## config.mk

```make
export PLATFORM = asap7
export DESIGN_NAME = core_ctrl
export DESIGN_NICKNAME = d
export VERILOG_FILES = /design/src/rtl/core_ctrl.sv
export SDC_FILE = /design/constraint.sdc
export NUM_CORES = 1
export LEC_CHECK = 0
export ABC_AREA = 0
export CAP_MARGIN = 20
export CORE_UTILIZATION = 30
export CORNER = TC
export CTS_CLUSTER_SIZE = 16
export DETAILED_ROUTE_END_ITERATION = 7
export DONT_BUFFER_PORTS = 1
export GPL_TIMING_DRIVEN = 1
export PLACE_DENSITY = 0.45
export SLEW_MARGIN = 20
export SYNTH_ARGS = -nofsm -noshare
export SYNTH_HDL_FRONTEND = slang
export SYNTH_SLANG_ARGS = --single-unit
```

## constraint.sdc

```tcl
# times in ps, capacitances in fF
create_clock -name clk_i -period 642 [get_ports clk_i]
set_input_delay 96.3 -clock clk_i [delete_from_list [all_inputs] [get_ports clk_i]]
set_output_delay 96.3 -clock clk_i [all_outputs]
set_load 1 [all_outputs]
```

## src/rtl/core_ctrl.sv

```systemverilog
// Multi-cycle sequencer: fetch handshake, instruction register, PC and
// retire counter, with Moore-decoded register-file and dmem strobes.
module core_ctrl #(
  parameter logic [31:0] RESET_PC = 32'h0000_0000
) (
  input  logic        clk_i,
  input  logic        rst_i,
  output logic        imem_req_o,
  output logic [31:0] imem_addr_o,
  input  logic        imem_rvalid_i,
  input  logic [31:0] imem_rdata_i,
  output logic [31:0] instr_o,
  output logic [31:0] pc_o,
  output logic        rf_wr_en_o,
  output logic        load_en_o,
  output logic        dmem_req_o,
  output logic        dmem_we_o,
  input  logic        dmem_rvalid_i,
  output logic [31:0] retire_cnt_o,
  output logic        illegal_o,
  output logic [2:0]  state_o
);

  typedef enum logic [2:0] {
    FETCH  = 3'd0,
    WAIT_I = 3'd1,
    DECODE = 3'd2,
    EXEC   = 3'd3,
    MEM    = 3'd4,
    WB     = 3'd5,
    HALT   = 3'd6
  } state_e;

  localparam logic [6:0] OP_R  = 7'b0110011;
  localparam logic [6:0] OP_I  = 7'b0010011;
  localparam logic [6:0] OP_LD = 7'b0000011;
  localparam logic [6:0] OP_ST = 7'b0100011;
  localparam logic [31:0] NOP  = 32'h0000_0013;

  state_e      state_q, state_d;
  logic [31:0] pc_q, pc_d;
  logic [31:0] instr_q, instr_d;
  logic [31:0] cnt_q, cnt_d;
  logic        illegal_q, illegal_d;

  logic [6:0] opcode;
  logic       is_load;
  logic       is_store;
  logic       is_alu;
  logic       rd_nz;

  assign opcode   = instr_q[6:0];
  assign is_load  = (opcode == OP_LD);
  assign is_store = (opcode == OP_ST);
  assign is_alu   = (opcode == OP_R) || (opcode == OP_I);
  assign rd_nz    = (instr_q[11:7] != 5'd0);

  always_ff @(posedge clk_i or posedge rst_i) begin
    if (rst_i) begin
      state_q   <= FETCH;
      pc_q      <= RESET_PC;
      instr_q   <= NOP;
      cnt_q     <= 32'd0;
      illegal_q <= 1'b0;
    end else begin
      state_q   <= state_d;
      pc_q      <= pc_d;
      instr_q   <= instr_d;
      cnt_q     <= cnt_d;
      illegal_q <= illegal_d;
    end
  end

  always_comb begin
    state_d   = state_q;
    pc_d      = pc_q;
    instr_d   = instr_q;
    cnt_d     = cnt_q;
    illegal_d = illegal_q;
    unique case (state_q)
      FETCH: state_d = WAIT_I;
      WAIT_I: begin
        if (imem_rvalid_i) begin
          instr_d = imem_rdata_i;
          state_d = DECODE;
        end
      end
      DECODE: begin
        if (is_alu || is_load || is_store) begin
          state_d = EXEC;
        end else begin
          illegal_d = 1'b1;
          state_d   = HALT;
        end
      end
      EXEC: state_d = (is_load || is_store) ? MEM : WB;
      MEM: begin
        if (dmem_rvalid_i) begin
          if (is_store) begin
            pc_d    = pc_q + 32'd4;
            cnt_d   = cnt_q + 32'd1;
            state_d = FETCH;
          end else begin
            state_d = WB;
          end
        end
      end
      WB: begin
        pc_d    = pc_q + 32'd4;
        cnt_d   = cnt_q + 32'd1;
        state_d = FETCH;
      end
      HALT: state_d = HALT;
      default: state_d = FETCH;
    endcase
  end

  // strobes are gated by reset so an in-flight request drops immediately
  assign imem_req_o   = ~rst_i & (state_q == FETCH);
  assign dmem_req_o   = ~rst_i & (state_q == MEM);
  assign dmem_we_o    = ~rst_i & (state_q == MEM) & is_store;
  assign rf_wr_en_o   = ~rst_i & (state_q == WB) & rd_nz;
  assign load_en_o    = ~rst_i & is_load
                        & ((state_q == WB) || (state_q == MEM));
  assign imem_addr_o  = pc_q;
  assign pc_o         = pc_q;
  assign instr_o      = instr_q;
  assign retire_cnt_o = cnt_q;
  assign illegal_o    = illegal_q;
  assign state_o      = state_q;

endmodule

```

## asap7_excerpts/config.mk

```make
# Excerpt of asap7/config.mk
# A value set with ?= is a default, which the design's own settings replace.
export DONT_USE_CELLS          = *x1p*_ASAP7* *xp*_ASAP7*
export DONT_USE_CELLS          += SDF* ICG*
export IO_PLACER_H             ?= M4
export IO_PLACER_V             ?= M5
export MIN_ROUTING_LAYER       ?= M2
export MIN_CLK_ROUTING_LAYER   ?= M4
export MAX_ROUTING_LAYER       ?= M7
```

## asap7_excerpts/tech.lef

```lef
# Excerpt of asap7/lef/asap7_tech_1x_201209.lef
LAYER M1
  TYPE ROUTING ;
  DIRECTION VERTICAL ;
  PITCH 0.036 ;
  WIDTH 0.018 ;
END M1
LAYER M2
  TYPE ROUTING ;
  DIRECTION HORIZONTAL ;
  WIDTH 0.018 ;
  PITCH 0.045 0.036 ;
END M2
LAYER M3
  TYPE ROUTING ;
  DIRECTION VERTICAL ;
  PITCH 0.036 ;
  WIDTH 0.018 ;
END M3
LAYER M4
  TYPE ROUTING ;
  DIRECTION HORIZONTAL ;
  PITCH 0.048 ;
  WIDTH 0.024 ;
END M4
LAYER M5
  TYPE ROUTING ;
  DIRECTION VERTICAL ;
  PITCH 0.048 ;
  WIDTH 0.024 ;
END M5
LAYER M6
  TYPE ROUTING ;
  DIRECTION HORIZONTAL ;
  PITCH 0.064 ;
  WIDTH 0.032 ;
END M6
LAYER M7
  TYPE ROUTING ;
  DIRECTION VERTICAL ;
  PITCH 0.064 ;
  WIDTH 0.032 ;
  TYPE ROUTING ;
  DIRECTION VERTICAL ;
END M7
# Excerpt of asap7/lef/asap7sc7p5t_28_R_1x_220121a.lef
SITE asap7sc7p5t
  CLASS CORE ;
  SIZE 0.054 BY 0.270 ;
END asap7sc7p5t
```

## asap7_excerpts/setRC.tcl

```tcl
# Excerpt of asap7/setRC.tcl
# kohm/um and fF/um, for estimates until the routed wires are extracted.
set_layer_rc -layer M2 -resistance 4.62311E-02 -capacitance 1.84542E-01
set_layer_rc -layer M3 -resistance 3.63251E-02 -capacitance 1.53955E-01
set_layer_rc -layer M4 -resistance 2.03083E-02 -capacitance 1.89434E-01
set_layer_rc -layer M5 -resistance 1.93005E-02 -capacitance 1.71593E-01
set_layer_rc -layer M6 -resistance 1.18619E-02 -capacitance 1.76146E-01
set_layer_rc -layer M7 -resistance 1.25311E-02 -capacitance 1.47030E-01
set_wire_rc -signal -resistance 3.23151E-02 -capacitance 1.73323E-01
set_wire_rc -clock -resistance 5.13971E-02 -capacitance 1.44549E-01
```

## asap7_excerpts/cells.lib

```liberty
/* An excerpt, not the whole library; the values are those that the flow read. Cells: for some kinds
   of gate, the type with the most instances after synthesis of run 1. Some cells of the worst setup
   path after synthesis of run 1 are included. Delay tables are given for some arcs of that path,
   cut to the rows and columns near its slews and loads. All files have the units and conditions of
   the first. Everything else is left out. */
/* asap7/lib/NLDM/asap7sc7p5t_INVBUF_RVT_TT_nldm_220122.lib.gz */
library (asap7sc7p5t_INVBUF_RVT_TT_nldm_211120) {
  delay_model : table_lookup;
  capacitive_load_unit (1,ff);
  leakage_power_unit : "1pW";
  time_unit : "1ps";
  voltage_unit : "1V";
  nom_temperature : 25;
  nom_voltage : 0.7;
  operating_conditions (PVT_0P7V_25C) {
    process : 1;
    temperature : 25;
    voltage : 0.7;
  }
  lu_table_template (delay_template_7x7_x1) {
    variable_1 : input_net_transition;
    variable_2 : total_output_net_capacitance;
  }
  cell (BUFx2_ASAP7_75t_R) {
    area : 0.0729;
    leakage_power () {
      value : 136.426;
    }
    pin (Y) {
      direction : output;
      function : "A";
    }
    pin (A) {
      direction : input;
      capacitance : 0.534279;
    }
  }
  cell (INVx1_ASAP7_75t_R) {
    area : 0.04374;
    leakage_power () {
      value : 51.1588;
    }
    pin (Y) {
      direction : output;
      function : "!A";
      timing () {
        related_pin : "A";
        timing_sense : negative_unate;
        timing_type : combinational;
        cell_rise (delay_template_7x7_x1) {
          index_1 ("5, 10");
          index_2 ("23.04, 46.08");
          values ( \
            "95.0852, 185.841", \
            "96.774, 187.526" \
          );
        }
      }
    }
    pin (A) {
      direction : input;
      capacitance : 0.619928;
    }
  }
}
/* asap7/lib/NLDM/asap7sc7p5t_SEQ_RVT_TT_nldm_220123.lib */
library (asap7sc7p5t_SEQ_RVT_TT_nldm_220123) {
  cell (DFFASRHQNx1_ASAP7_75t_R) {
    area : 0.37908;
    leakage_power () {
      value : 288.555;
    }
    pin (QN) {
      direction : output;
      function : "IQN";
    }
    pin (CLK) {
      direction : input;
      capacitance : 0.462899;
    }
    pin (D) {
      direction : input;
      capacitance : 0.561679;
    }
    pin (RESETN) {
      direction : input;
      capacitance : 0.73979;
    }
    pin (SETN) {
      direction : input;
      capacitance : 1.07945;
    }
    ff (IQN,IQNN) {
      clear : "!SETN";
      clocked_on : "CLK";
      next_state : "!D";
      preset : "!RESETN";
    }
  }
}
/* asap7/lib/NLDM/asap7sc7p5t_SIMPLE_RVT_TT_nldm_211120.lib.gz */
library (asap7sc7p5t_SIMPLE_RVT_TT_nldm_211120) {
  lu_table_template (delay_template_7x7_x1) {
    variable_1 : input_net_transition;
    variable_2 : total_output_net_capacitance;
  }
  cell (AND3x1_ASAP7_75t_R) {
    area : 0.08748;
    pin (Y) {
      direction : output;
      function : "(A * B * C)";
      timing () {
        related_pin : "C";
        timing_sense : positive_unate;
        timing_type : combinational;
        cell_rise (delay_template_7x7_x1) {
          index_1 ("20, 40, 80");
          index_2 ("0.72, 1.44");
          values ( \
            "26.0358, 29.7683", \
            "28.9377, 32.7618", \
            "33.3822, 37.2865" \
          );
        }
      }
    }
    pin (A) {
      direction : input;
      capacitance : 0.589755;
    }
    pin (B) {
      direction : input;
      capacitance : 0.553015;
    }
    pin (C) {
      direction : input;
      capacitance : 0.55229;
    }
  }
  cell (AND4x1_ASAP7_75t_R) {
    area : 0.10206;
    pin (Y) {
      direction : output;
      function : "(A * B * C * D)";
      timing () {
        related_pin : "D";
        timing_sense : positive_unate;
        timing_type : combinational;
        cell_rise (delay_template_7x7_x1) {
          index_1 ("80, 160, 320");
          index_2 ("0.72, 1.44, 2.88");
          values ( \
            "38.5655, 42.8539, 50.0161", \
            "44.3207, 48.7929, 56.1568", \
            "52.2976, 57.1565, 64.9363" \
          );
        }
      }
    }
    pin (A) {
      direction : input;
      capacitance : 0.59462;
    }
    pin (B) {
      direction : input;
      capacitance : 0.552521;
    }
    pin (C) {
      direction : input;
      capacitance : 0.549304;
    }
    pin (D) {
      direction : input;
      capacitance : 0.567779;
    }
  }
  cell (OR4x1_ASAP7_75t_R) {
    area : 0.10206;
    leakage_power () {
      value : 88.8269;
    }
    pin (Y) {
      direction : output;
      function : "(A) + (B) + (C) + (D)";
    }
    pin (A) {
      direction : input;
      capacitance : 0.596175;
    }
    pin (B) {
      direction : input;
      capacitance : 0.551855;
    }
    pin (C) {
      direction : input;
      capacitance : 0.547777;
    }
    pin (D) {
      direction : input;
      capacitance : 0.567232;
    }
  }
  cell (XNOR2x2_ASAP7_75t_R) {
    area : 0.16038;
    leakage_power () {
      value : 236.537;
    }
    pin (Y) {
      direction : output;
      function : "(A * B) + (!A * !B)";
    }
    pin (A) {
      direction : input;
      capacitance : 0.972655;
    }
    pin (B) {
      direction : input;
      capacitance : 0.940348;
    }
  }
}
```

After elaboration in Yosys (flattened, before gate mapping) --
Index checks and enable logic that the tools add are counted.
Storage, ports and cells: register bits after elaboration 100, bits of input ports 36, word-level logic and storage cells 53
Operators by class: add/sub/neg operators 2, equal/unequal tests 13, mux-type cells 12, bitwise gates (word level) 9, reductions and logical operators 12
Operators by type and width (count):
- 2-to-1 mux 32 bit | 4
- case mux 32 bit (2 select lines) | 2
- adder 32 x 1 -> 32 bit, second input constant | 1
- adder 32 x 3 -> 32 bit, second input constant | 1
- case mux 3 bit (6 select lines) | 1
- equality test 7 x 6 -> 1 bit, second input constant | 2
- 2-to-1 mux 3 bit | 4
- equality test 3 bit, second input constant | 3
- AND 1 bit | 7
- equality test 7 x 2 -> 1 bit, second input constant | 1
- equality test 7 x 5 -> 1 bit, second input constant | 1
- equality test 3 x 2 -> 1 bit, second input constant | 2
- != test 2 bit, second input constant | 3
- AND reduction 2 bit | 3
- logical OR 1 bit | 5
- nonzero test 5 bit | 1
- equality test 3 x 1 -> 1 bit, second input constant | 1
- logical NOT 3 bit | 1
- AND reduction 3 bit | 1
- NOT 1 bit | 2
- nonzero test 2 bit | 1
- 2-to-1 mux 1 bit | 1

Depth between registers and ports, before layout --
Gate-level depths: netlist of run 1.
word-level depth 6, gate-level depth with buffers 7, gate-level depth less buffers 5

Worst setup path before layout of run 1 --
No wires, ideal clock.
path kind input port to output port, start input rst_i, end output load_en_o, arrival time 488.4 ps, setup slack 57.3 ps, stages 3, path through INVx1 -> AND4x1 -> AND3x1
On the way: word-level cells in the longest chain between the ends 3
RTL lines:
- from (decl) | RTL line 7 | input logic rst_i,
- NOT 1 bit | RTL line 123 | assign load_en_o = ~rst_i & is_load
- AND 1 bit | RTL line 123
- AND 1 bit | RTL line 124 | & ((state_q == WB) || (state_q == MEM));
- to (decl) | RTL line 15 | output logic load_en_o,
No other way between the ends.

Worst setup path after layout of run 1 --
start register state_q[1] (netlist: state_o[1]), end output dmem_we_o
On the way: word-level cells in the longest chain between the ends 3
RTL lines:
- from (decl) | RTL line 40 | state_e state_q, state_d;
- from (signal assigned) | RTL line 66 | state_q <= state_d;
- equality test 3 bit
- AND 1 bit
- named net dmem_req_o | RTL line 16 | output logic dmem_req_o,
- AND 1 bit | RTL line 121 | assign dmem_we_o = ~rst_i & (state_q == MEM) & is_store;
- to (decl) | RTL line 17 | output logic dmem_we_o,
The timed path passes the listed nets, and every way through them passes these cells.

Cells and area after synthesis of run 1, for the excerpt's cell types --
Cells by type:
- INVx1 | count 105, area of all instances 4.593 um2
- DFFASRHQNx1 | count 98, area of all instances 37.150 um2
- BUFx2 | count 55, area of all instances 4.010 um2
- XNOR2x2 | count 52, area of all instances 8.340 um2
- OR4x1 | count 46, area of all instances 4.695 um2
- AND3x1 | count 6, area of all instances 0.525 um2
- AND4x1 | count 5, area of all instances 0.510 um2
- types not in the excerpt (21) | count 175, area of all instances 17.948 um2
- all cells | count 542, area of all instances 77.770 um2

Cell delays on the worst setup path before layout of run 1 --
No wires, ideal clock.
Start of the path: path kind input port to output port, input arrival 96.3 ps
Arc by arc:
- INVx1 | timing arc A -> Y, edges fall -> rise, slew at the input 0.0 ps, load 74.65 fF, cell delay 296.7 ps
- AND4x1 | timing arc D -> Y, edges rise -> rise, slew at the input 650.9 ps, load 0.55 fF, cell delay 67.5 ps
- AND3x1 | timing arc C -> Y, edges rise -> rise, slew at the input 22.8 ps, load 1.00 fF, cell delay 27.9 ps
End of the path: arrival time 488.4 ps, data required time 545.7 ps, setup slack 57.3 ps

==> results of run 1 <==
==> synthesized netlist by cell type, types with 2 or more instances <==
cell         number
OR5x1            26
NAND2x1          37
AND5x1            4
AO21x1            4
OR3x1            32
DFFASRHQNx1      98
AND4x1            5
XNOR2x1          10
OA21x2           35
NOR2x1            5
BUFx2            55
OR2x2             9
OR4x1            46
INVx1           105
AND3x1            6
XNOR2x2          52
AND2x2            2
==> power groups by stage <==
stage | logic [W] | clock network (W) | registers, W
2_1_floorplan | 0.000295 | 0 | 0.000326
3_3_place_gp | 0.000299 | 0 | 0.000340
3_5_place_dp | 0.000306 | 0 | 0.000341
4_1_cts | 0.000306 | 0.000112 | 0.000336
5_1_grt | 0.000322 | 0.000118 | 0.000342
6_report | 0.000301 | 0.000109 | 0.000336
==> final cells by class <==
cell class              instances  area, sq um  share of cell area (%)
clock inverters                 1       0.0729                  0.0869
multi-input cells             279         31.6                    37.7
repair buffers                  6        0.700                   0.834
clock buffers                  14         1.72                    2.05
inverters                     106         4.68                    5.58
flip-flops and latches         98         37.1                    44.3
well taps                     118         3.44                    4.10
tie cells                     102         4.46                    5.32
==> routing by layer <==
layer  routed length, microns  track usage (%)
M7                          0                0
M4                        224             3.77
M6                          0                0
M5                         58             1.78
M3                        772             11.7
M2                        655             14.3
==> path summary, 6_finish.rpt <==
path | from | slack (ps) | to | cells past startpoint
max | state_o[1] | 248 | dmem_we_o | 4
min | imem_rdata_i[21] | 30 | instr_o[21] | 1
max reg2reg | state_o[1] | 270 | instr_o[18] | 5
min reg2reg | illegal_o | 56 | illegal_o | 1
max in group asynchronous | rst_i | 446 | imem_addr_o[27] | 2
min in group asynchronous | rst_i | 44 | state_o[0] | 1
==> cells by family (layout without fill, tap and decap cells) <==
group / count (synthesis) / in the layout / synth area share, %
buf+inv: 163 / 127 / 11.4
compound gates: 44 / 44 / 5.91
xor+xnor: 62 / 62 / 13.0
other cells: 2 / 102 / 0.112
flops: 98 / 98 / 47.8
simple gates: 173 / 173 / 21.8
==> sequential cells by signal (all words and copies together) (netlist names) <==
name	count
imem_addr_o	30
instr_o	32
state_o	3
illegal_o	1
retire_cnt_o	32
==> stage by stage <==
stage	cell area (sq um)	total power, W	std cells	util [%]	setup WS (ps)
after floorplan	82.1	0.000622	642	-	57.3
after detailed placement	82.1	0.000647	709	32.1	282
final	83.9	0.000746	724	32.8	248
after global placement	81.8	0.000640	707	32.0	219
after CTS	83.9	0.000755	724	32.8	240
after global routing	83.9	0.000781	724	32.8	232
==> run_results.csv, run 1 <==
group,metric,value,unit
outcome,outcome,"finished, final reports clean",
detailed_routing,first_pass_iters,3,
layout,final_cell_mix,"INVx1, DFFASRHQNx1, TIEHIx1",
detailed_routing,drc,0,
die,core,255,sq um
power,power_frac_clock,14.7,%
timing,final.setup_skew,4.88,ps
detailed_routing,via_per_inst,6.95,
cts,post_cts_resized,0,
global_routing,grtUsageTotal,6.35,%
die,die_w,18.1,microns
die,io_pins,173,
logic_synthesis,synth-main-ff-cell,"DFFASRHQNx1",
logic_synthesis,postSynthCellCount,542,
power,internal-power,0.000454,W
layout,nNetsFinal,638,
cts,cts_max_level,3,
global_routing,grt-ovfl-total,0,
power,comb_power_share,40.3,%
layout,num_antenna_cells,0,
timing,hold_ws,30.2,ps
worst_setup_path,worstSetupPathType,"reg -> out",
worst_setup_path,critPathMaxFanout,10,
worst_setup_path,cpMaxStageDelayCell,"DFFASRHQNx1",
detailed_routing,wirelength,1.71,mm
timing,finalCritPeriodShare,61.3,%
logic_synthesis,ys_warn_count,1,
global_routing,first_global_vias,4616,
cts,clock_latency,67,ps
logic_synthesis,synth_top_area_share,47.8,%
worst_hold_path,hold_class,"in -> reg",
logic_synthesis,ys_ff_latch,98,
timing,slew_violations,0,
power,swShare,39.2,%
layout,n_fill_cell,1233,
layout,syn_to_final_growth,7.84,%
power,p_leak,49.8,nW
timing,min_period,394,ps
cts,clockBufferDepth,2,
placement,gp_congestion,0.530,
cts,cts_setup_buffers,0,
cts,cts_tree,"done",
logic_synthesis,yosys-top-cells-area,"DFFASRHQNx1, XNOR2x2, OR4x1, INVx1, BUFx2",
worst_setup_path,worstPathRequired,546,ps
worst_setup_path,start_kind,"flip-flop",
power,pwr-share-seq,45.0,%
worst_setup_path,crit_chain,"INVx1 > OR3x1 > NOR2x1 > AND3x1",
cts,ctsRootBufferMaster,"BUFx4",
logic_synthesis,syn_avg_cell_area,0.143,sq um
logic_synthesis,synth_top_area_cell,"DFFASRHQNx1",
detailed_routing,drtIter0Drc,81,
logic_synthesis,synth_cell_type_count,28,
logic_synthesis,syn_area,77.8,sq um
die,num_rows,59,
timing,setup_tns,0,ps
logic_synthesis,ys_seq_area_share,47.8,%
cts,numCtsBuffers,9,
die,die_area,328,sq um
placement,hpwl,1.26,mm
power,pwr_density_cell,8900,nW/um^2
cts,clkTransAtPathRegs,29,ps
detailed_routing,avgRoutedWirePerCell,2.36,microns
worst_setup_path,crit_buf_inv,1,
detailed_routing,ant_nets,0,
timing,setup_viol,0,
worst_setup_path,critPathCaptureType,"output port",
die,initial_core_util,30.4,%
die,die_height,18.1,microns
job,drv_cap,0,
worst_setup_path,max_stage_delay,95,ps
placement,port-buffer-count,0,
timing,max_freq,2540,MHz
timing,slew_headroom,25.2,%
cts,cts_num_sinks,98,
detailed_routing,vias,5030,
logic_synthesis,async_flop_share,100,%
worst_setup_path,arrival,298,ps
global_routing,grt_pass1_wl,2.60,mm
layout,drive_gt1_share,20.3,%
timing,worst_pin_slew,239,ps
power,p_sw,0.000293,W
layout,final_common_cell,"INVx1",
timing,rsz0062_at_grt,"false",
cts,cts_hold_buffers,0,
global_routing,grt_start_max_net_pins,55,
worst_setup_path,path_delay_family,"simple AND/OR/NAND/NOR gates",
power,ir_worst_vdd,2100,uV
timing,hold_viol,0,
No activity file was read; power rests on OpenSTA's default activity.
==> inputs of run 2 (changes only) <==
Clock period 642 ps to 410 ps, I/O delays scaled along.
==> run_results.csv, run 2 (synthesized netlist as in run 1, its figures left out) <==
group,metric,value,unit
layout,n_fill_cell,1190,
layout,num_antenna_cells,0,
worst_setup_path,crit_buf_inv,1,
detailed_routing,first_pass_iters,4,
die,num_rows,59,
layout,syn_to_final_growth,11.3,%
detailed_routing,drc,0,
worst_setup_path,max_stage_delay,95,ps
timing,slew_violations,0,
cts,cts_num_sinks,98,
power,pwr-share-seq,44.5,%
die,core,255,sq um
timing,slew_headroom,38.7,%
timing,worst_pin_slew,196,ps
cts,cts_setup_buffers,0,
power,comb_power_share,40.1,%
power,pwr_density_cell,13600,nW/um^2
die,initial_core_util,30.4,%
timing,final.setup_skew,5.94,ps
cts,cts_tree,"done",
layout,nNetsFinal,672,
power,internal-power,0.000720,W
timing,hold_viol,0,
worst_setup_path,crit_chain,"INVx1 > OR3x1 > NOR2x1 > AND3x1",
layout,final_cell_mix,"INVx1, DFFASRHQNx1, TIEHIx1",
die,io_pins,173,
timing,rsz0062_at_grt,"false",
global_routing,first_global_vias,4738,
global_routing,grt_pass1_wl,2.60,mm
layout,drive_gt1_share,24.6,%
timing,setup_tns,0,ps
detailed_routing,wirelength,1.71,mm
die,die_w,18.1,microns
die,die_area,328,sq um
timing,min_period,360,ps
cts,cts_max_level,3,
worst_setup_path,critPathMaxFanout,10,
timing,finalCritPeriodShare,87.7,%
worst_setup_path,start_kind,"flip-flop",
cts,clock_latency,68,ps
timing,max_freq,2780,MHz
worst_setup_path,critPathCaptureType,"output port",
power,ir_worst_vdd,3560,uV
worst_setup_path,arrival,298,ps
power,p_leak,52.4,nW
outcome,outcome,"finished, final reports clean",
power,power_frac_clock,15.4,%
detailed_routing,avgRoutedWirePerCell,2.26,microns
layout,final_common_cell,"INVx1",
cts,numCtsBuffers,9,
worst_setup_path,worstPathRequired,349,ps
global_routing,grt_start_max_net_pins,66,
job,drv_cap,0,
global_routing,grtUsageTotal,6.32,%
global_routing,grt-ovfl-total,0,
cts,clkTransAtPathRegs,29,ps
power,p_sw,0.000461,W
placement,hpwl,1.26,mm
worst_setup_path,path_delay_family,"simple AND/OR/NAND/NOR gates",
worst_hold_path,hold_class,"in -> async",
worst_setup_path,worstSetupPathType,"reg -> out",
detailed_routing,drtIter0Drc,94,
die,die_height,18.1,microns
placement,port-buffer-count,0,
detailed_routing,via_per_inst,6.65,
detailed_routing,vias,5048,
placement,gp_congestion,0.548,
detailed_routing,ant_nets,0,
worst_setup_path,cpMaxStageDelayCell,"DFFASRHQNx1",
placement,dp.cells,709,
layout,layoutNonFillerInstCount,759,
cts,ctsRootBufferMaster,"BUFx4",
power,swShare,39.0,%
timing,setup_viol,0,
cts,clockBufferDepth,2,
==> run 2: changes by cell type in the layout (fill, tap and decap cells not counted) <==
cell   before  now
INVx4       0    1
INVx3       2    1
BUFx2       1   34
INVx5       0    1
BUFx8       3    4
==> run 2: cell type report <==
| cell class | count | area (sq um) | area share [%] |
|---|---|---|---|
| Clock buffer | 14 | 1.82 | 2.11 |
| Timing Repair Buffer | 40 | 3.18 | 3.67 |
| Sequential cell | 98 | 37.1 | 42.9 |
| Tie cell | 102 | 4.46 | 5.15 |
| Multi-Input combinational cell | 279 | 31.6 | 36.6 |
| Inverter | 106 | 4.68 | 5.41 |
| Clock inverter | 2 | 0.190 | 0.219 |
| Tap cell | 118 | 3.44 | 3.98 |
==> run 2: repair_timing <==
action / CTS / global route
hold endpoints to repair: 35 / 0
hold buffers: 34 / 0
gates resized for setup: 0 / 0
setup endpoints to repair: 0 / 0
==> run 2: power groups by stage <==
stage          Clock [W]  Combinational, W  Sequential [W]
6_report        0.000182          0.000473        0.000526
5_1_grt         0.000197          0.000505        0.000535
4_1_cts         0.000188          0.000482        0.000526
3_5_place_dp           0          0.000477        0.000534
3_3_place_gp           0          0.000474        0.000534
2_1_floorplan          0          0.000463        0.000510
==> run 2: final timing paths <==
kind | startpoint | end | slack (ps) | cells past startpoint
min in group clk_i | imem_rdata_i[22] | instr_o[22] | 12 | 2
worst max-delay path | state_o[1] | dmem_we_o | 50 | 4
worst min-delay path | rst_i | illegal_o | 12 | 3
worst min register to register | illegal_o | illegal_o | 54 | 1
worst max register to register | state_o[1] | imem_addr_o[12] | 57 | 6
max in group asynchronous | rst_i | imem_addr_o[21] | 312 | 3
==> run 2: through the flow <==
step	instance area (sq um)	power [W]	util (%)	hold WS [ps]	setup slack (ps)
5_1_grt	86.6	0.00124	33.9	3.80	33.1
4_1_cts	86.6	0.00120	33.9	7.35	43.1
2_1_floorplan	82.2	0.000972	-	53.7	58.8
3_5_place_dp	82.1	0.00101	32.1	47.2	68.5
6_report	86.6	0.00118	33.9	11.8	50.5
3_3_place_gp	82.1	0.00101	32.1	47.3	73.6
==> run 2: layer usage <==
metal  wire length [microns]  GRT usage (%)  share of wire (%)  vias up
M5                        63           1.96                3.7        0
M6                         0              0                  0        0
M4                       184           3.49                 11       99
M3                       790           12.1                 46      285
M1                         -              -                  -     1817
M7                         0              0                  0        -
M2                       675           13.7                 39     2847
==> run 2: worst register-to-register path: cells and delay by family (launching register included) <==
| family | cells | stage delay [ps] |
|---|---|---|
| AO/OA/AOI/OAI | 1 | 17 |
| XOR/XNOR | 1 | 31 |
| buffers and inverters | 2 | 65 |
| flip-flops | 1 | 96 |
| AND/OR/NAND/NOR | 2 | 129 |
==> inputs of run 3 (changes only) <==
Settings changed: CTS_BUF_LIST set to BUFx16f_ASAP7_75t_R.
==> run_results.csv, run 3 (synthesized netlist as in run 1, its figures left out) <==
group,metric,value,unit
outcome,outcome,"finished, final reports clean",
power,p_leak,52.7,nW
cts,cts_num_sinks,98,
placement,port-buffer-count,0,
detailed_routing,vias,4945,
detailed_routing,ant_nets,0,
layout,multi_input_area,31.6,sq um
global_routing,grt-ovfl-total,0,
global_routing,grt-busiest-layer,"M2",
die,die_height,18.1,microns
layout,layoutNonFillerInstCount,726,
global_routing,grt_start_max_net_pins,66,
global_routing,first_global_vias,4591,
die,core,255,sq um
worst_setup_path,critPathMaxFanout,51,
detailed_routing,via_per_inst,6.81,
timing,hold_viol,0,
die,die_w,18.1,microns
timing,slew_headroom,34.4,%
timing,finalCritPeriodShare,85.0,%
detailed_routing,drtIter0Drc,91,
die,io_pins,173,
cts,cts_tree,"done",
detailed_routing,drc,0,
detailed_routing,wl_m3,772,microns
worst_setup_path,worstSetupPathType,"reg -> reg",
cts,ctsRootBufferMaster,"BUFx16f",
placement,dp.cells,709,
worst_setup_path,start_kind,"flip-flop",
layout,seq_area,37.1,sq um
timing,min_period,348,ps
timing,max_freq,2870,MHz
cts,clkTransAtPathRegs,13,ps
cts,clock_latency,50,ps
worst_setup_path,critPathCaptureType,"flip-flop",
detailed_routing,avgRoutedWirePerCell,2.34,microns
die,die_area,328,sq um
placement,placed_cell_area,82.1,sq um
worst_setup_path,worstPathRequired,440,ps
detailed_routing,first_pass_iters,4,
cts,post_cts_resized,0,
die,initial_core_util,30.4,%
placement,hpwl,1.26,mm
die,num_rows,59,
detailed_routing,wirelength,1.70,mm
layout,syn_to_final_growth,9.95,%
worst_setup_path,crit_chain,"INVx1 > OR3x1 > AOI21x1 > BUFx6f > OR5x1 > XNOR2x2",
timing,rsz0062_at_grt,"false",
power,pwr_density_cell,14800,nW/um^2
cts,clockBufferDepth,2,
timing,worst_pin_slew,210,ps
layout,drive_gt1_share,20.6,%
worst_setup_path,cpMaxStageDelayCell,"DFFASRHQNx1",
timing,final.setup_skew,4.83,ps
global_routing,grtUsageTotal,6.23,%
placement,gp_congestion,0.548,
worst_hold_path,hold_class,"in -> async",
global_routing,use_m4,3.90,%
global_routing,grt_pass1_wl,2.56,mm
timing,setup_tns,0,ps
layout,final_cell_area,85.5,sq um
detailed_routing,wl_m4,203,microns
job,drv_cap,0,
layout,nNetsFinal,639,
global_routing,gr-usage-m3,11.8,%
detailed_routing,wl_m2,653,microns
layout,final_cell_mix,"INVx1, DFFASRHQNx1, TIEHIx1",
layout,num_antenna_cells,0,
timing,slew_violations,0,
layout,final_common_cell,"INVx1",
cts,cts_setup_buffers,0,
cts,cts_max_level,3,
power,ir_worst_vdd,3660,uV
worst_setup_path,max_stage_delay,91,ps
worst_setup_path,arrival,378,ps
global_routing,use_m2,13.2,%
layout,n_fill_cell,1190,
timing,setup_viol,0,
cts,numCtsBuffers,9,
cts,cts_hold_buffers,1,
-- run 3: changes by cell type in the layout (fill, tap and decap cells not counted) --
cell	change
BUFx4	-9
BUFx10	-1
BUFx2	-33
BUFx16f	+9
BUFx8	-4
INVx2	+5
-- run 3: power breakdown --
part	switching, W	total (W)	internal, W
clock	0.000115	0.000271	0.000156
sequential	0.000105	0.000529	0.000424
combinational	0.000257	0.000468	0.000211
total	0.000478	0.00127	0.000791
-- run 3: cell type report --
class | count | area share (%)
Clock inverter | 7 | 0.563
Sequential cell | 98 | 43.4
Tap cell | 118 | 4.02
Clock buffer | 9 | 3.38
Tie cell | 102 | 5.22
Inverter | 106 | 5.47
Timing Repair Buffer | 7 | 0.904
Multi-Input combinational cell | 279 | 37.0
-- run 3: per-stage QoR --
stage | total power, W | utilization, % | hold WS [ps] | setup WS [ps]
final | 0.00127 | 33.5 | 14.9 | 61.5
after global placement | 0.00101 | 32.1 | 47.3 | 73.6
after floorplan | 0.000972 | - | 53.7 | 58.8
after global routing | 0.00132 | 33.5 | 11.8 | 50.9
after CTS | 0.00129 | 33.5 | 12.2 | 64.5
after detailed placement | 0.00101 | 32.1 | 47.2 | 68.5
-- run 3: routing by layer --
layer	vias to the layer above	part of all wire [%]
M5	0	4.1
M4	104	12
M1	1751	-
M2	2780	38
M7	-	0
M3	310	45
M6	0	0
-- run 3: worst paths after layout --
path	startpoint	to	slack, ps	cells past startpoint
hold / removal	rst_i	state_o[1]	15	2
min in group clk_i	imem_rdata_i[23]	instr_o[23]	18	1
max in group asynchronous	rst_i	imem_addr_o[20]	281	3
setup reg to reg	state_o[1]	imem_addr_o[12]	62	6
setup / recovery	state_o[1]	imem_addr_o[12]	62	6
hold reg to reg	illegal_o	illegal_o	55	1
-- run 3: critical path: cells and delay by family (launching register included) --
family	cells	cell delay, ps
buffers and inverters	2	66
xor gates and xnor gates	1	31
DFF	1	91
AOI/OAI and AO/OA	1	16
and+or+nand+nor	2	97
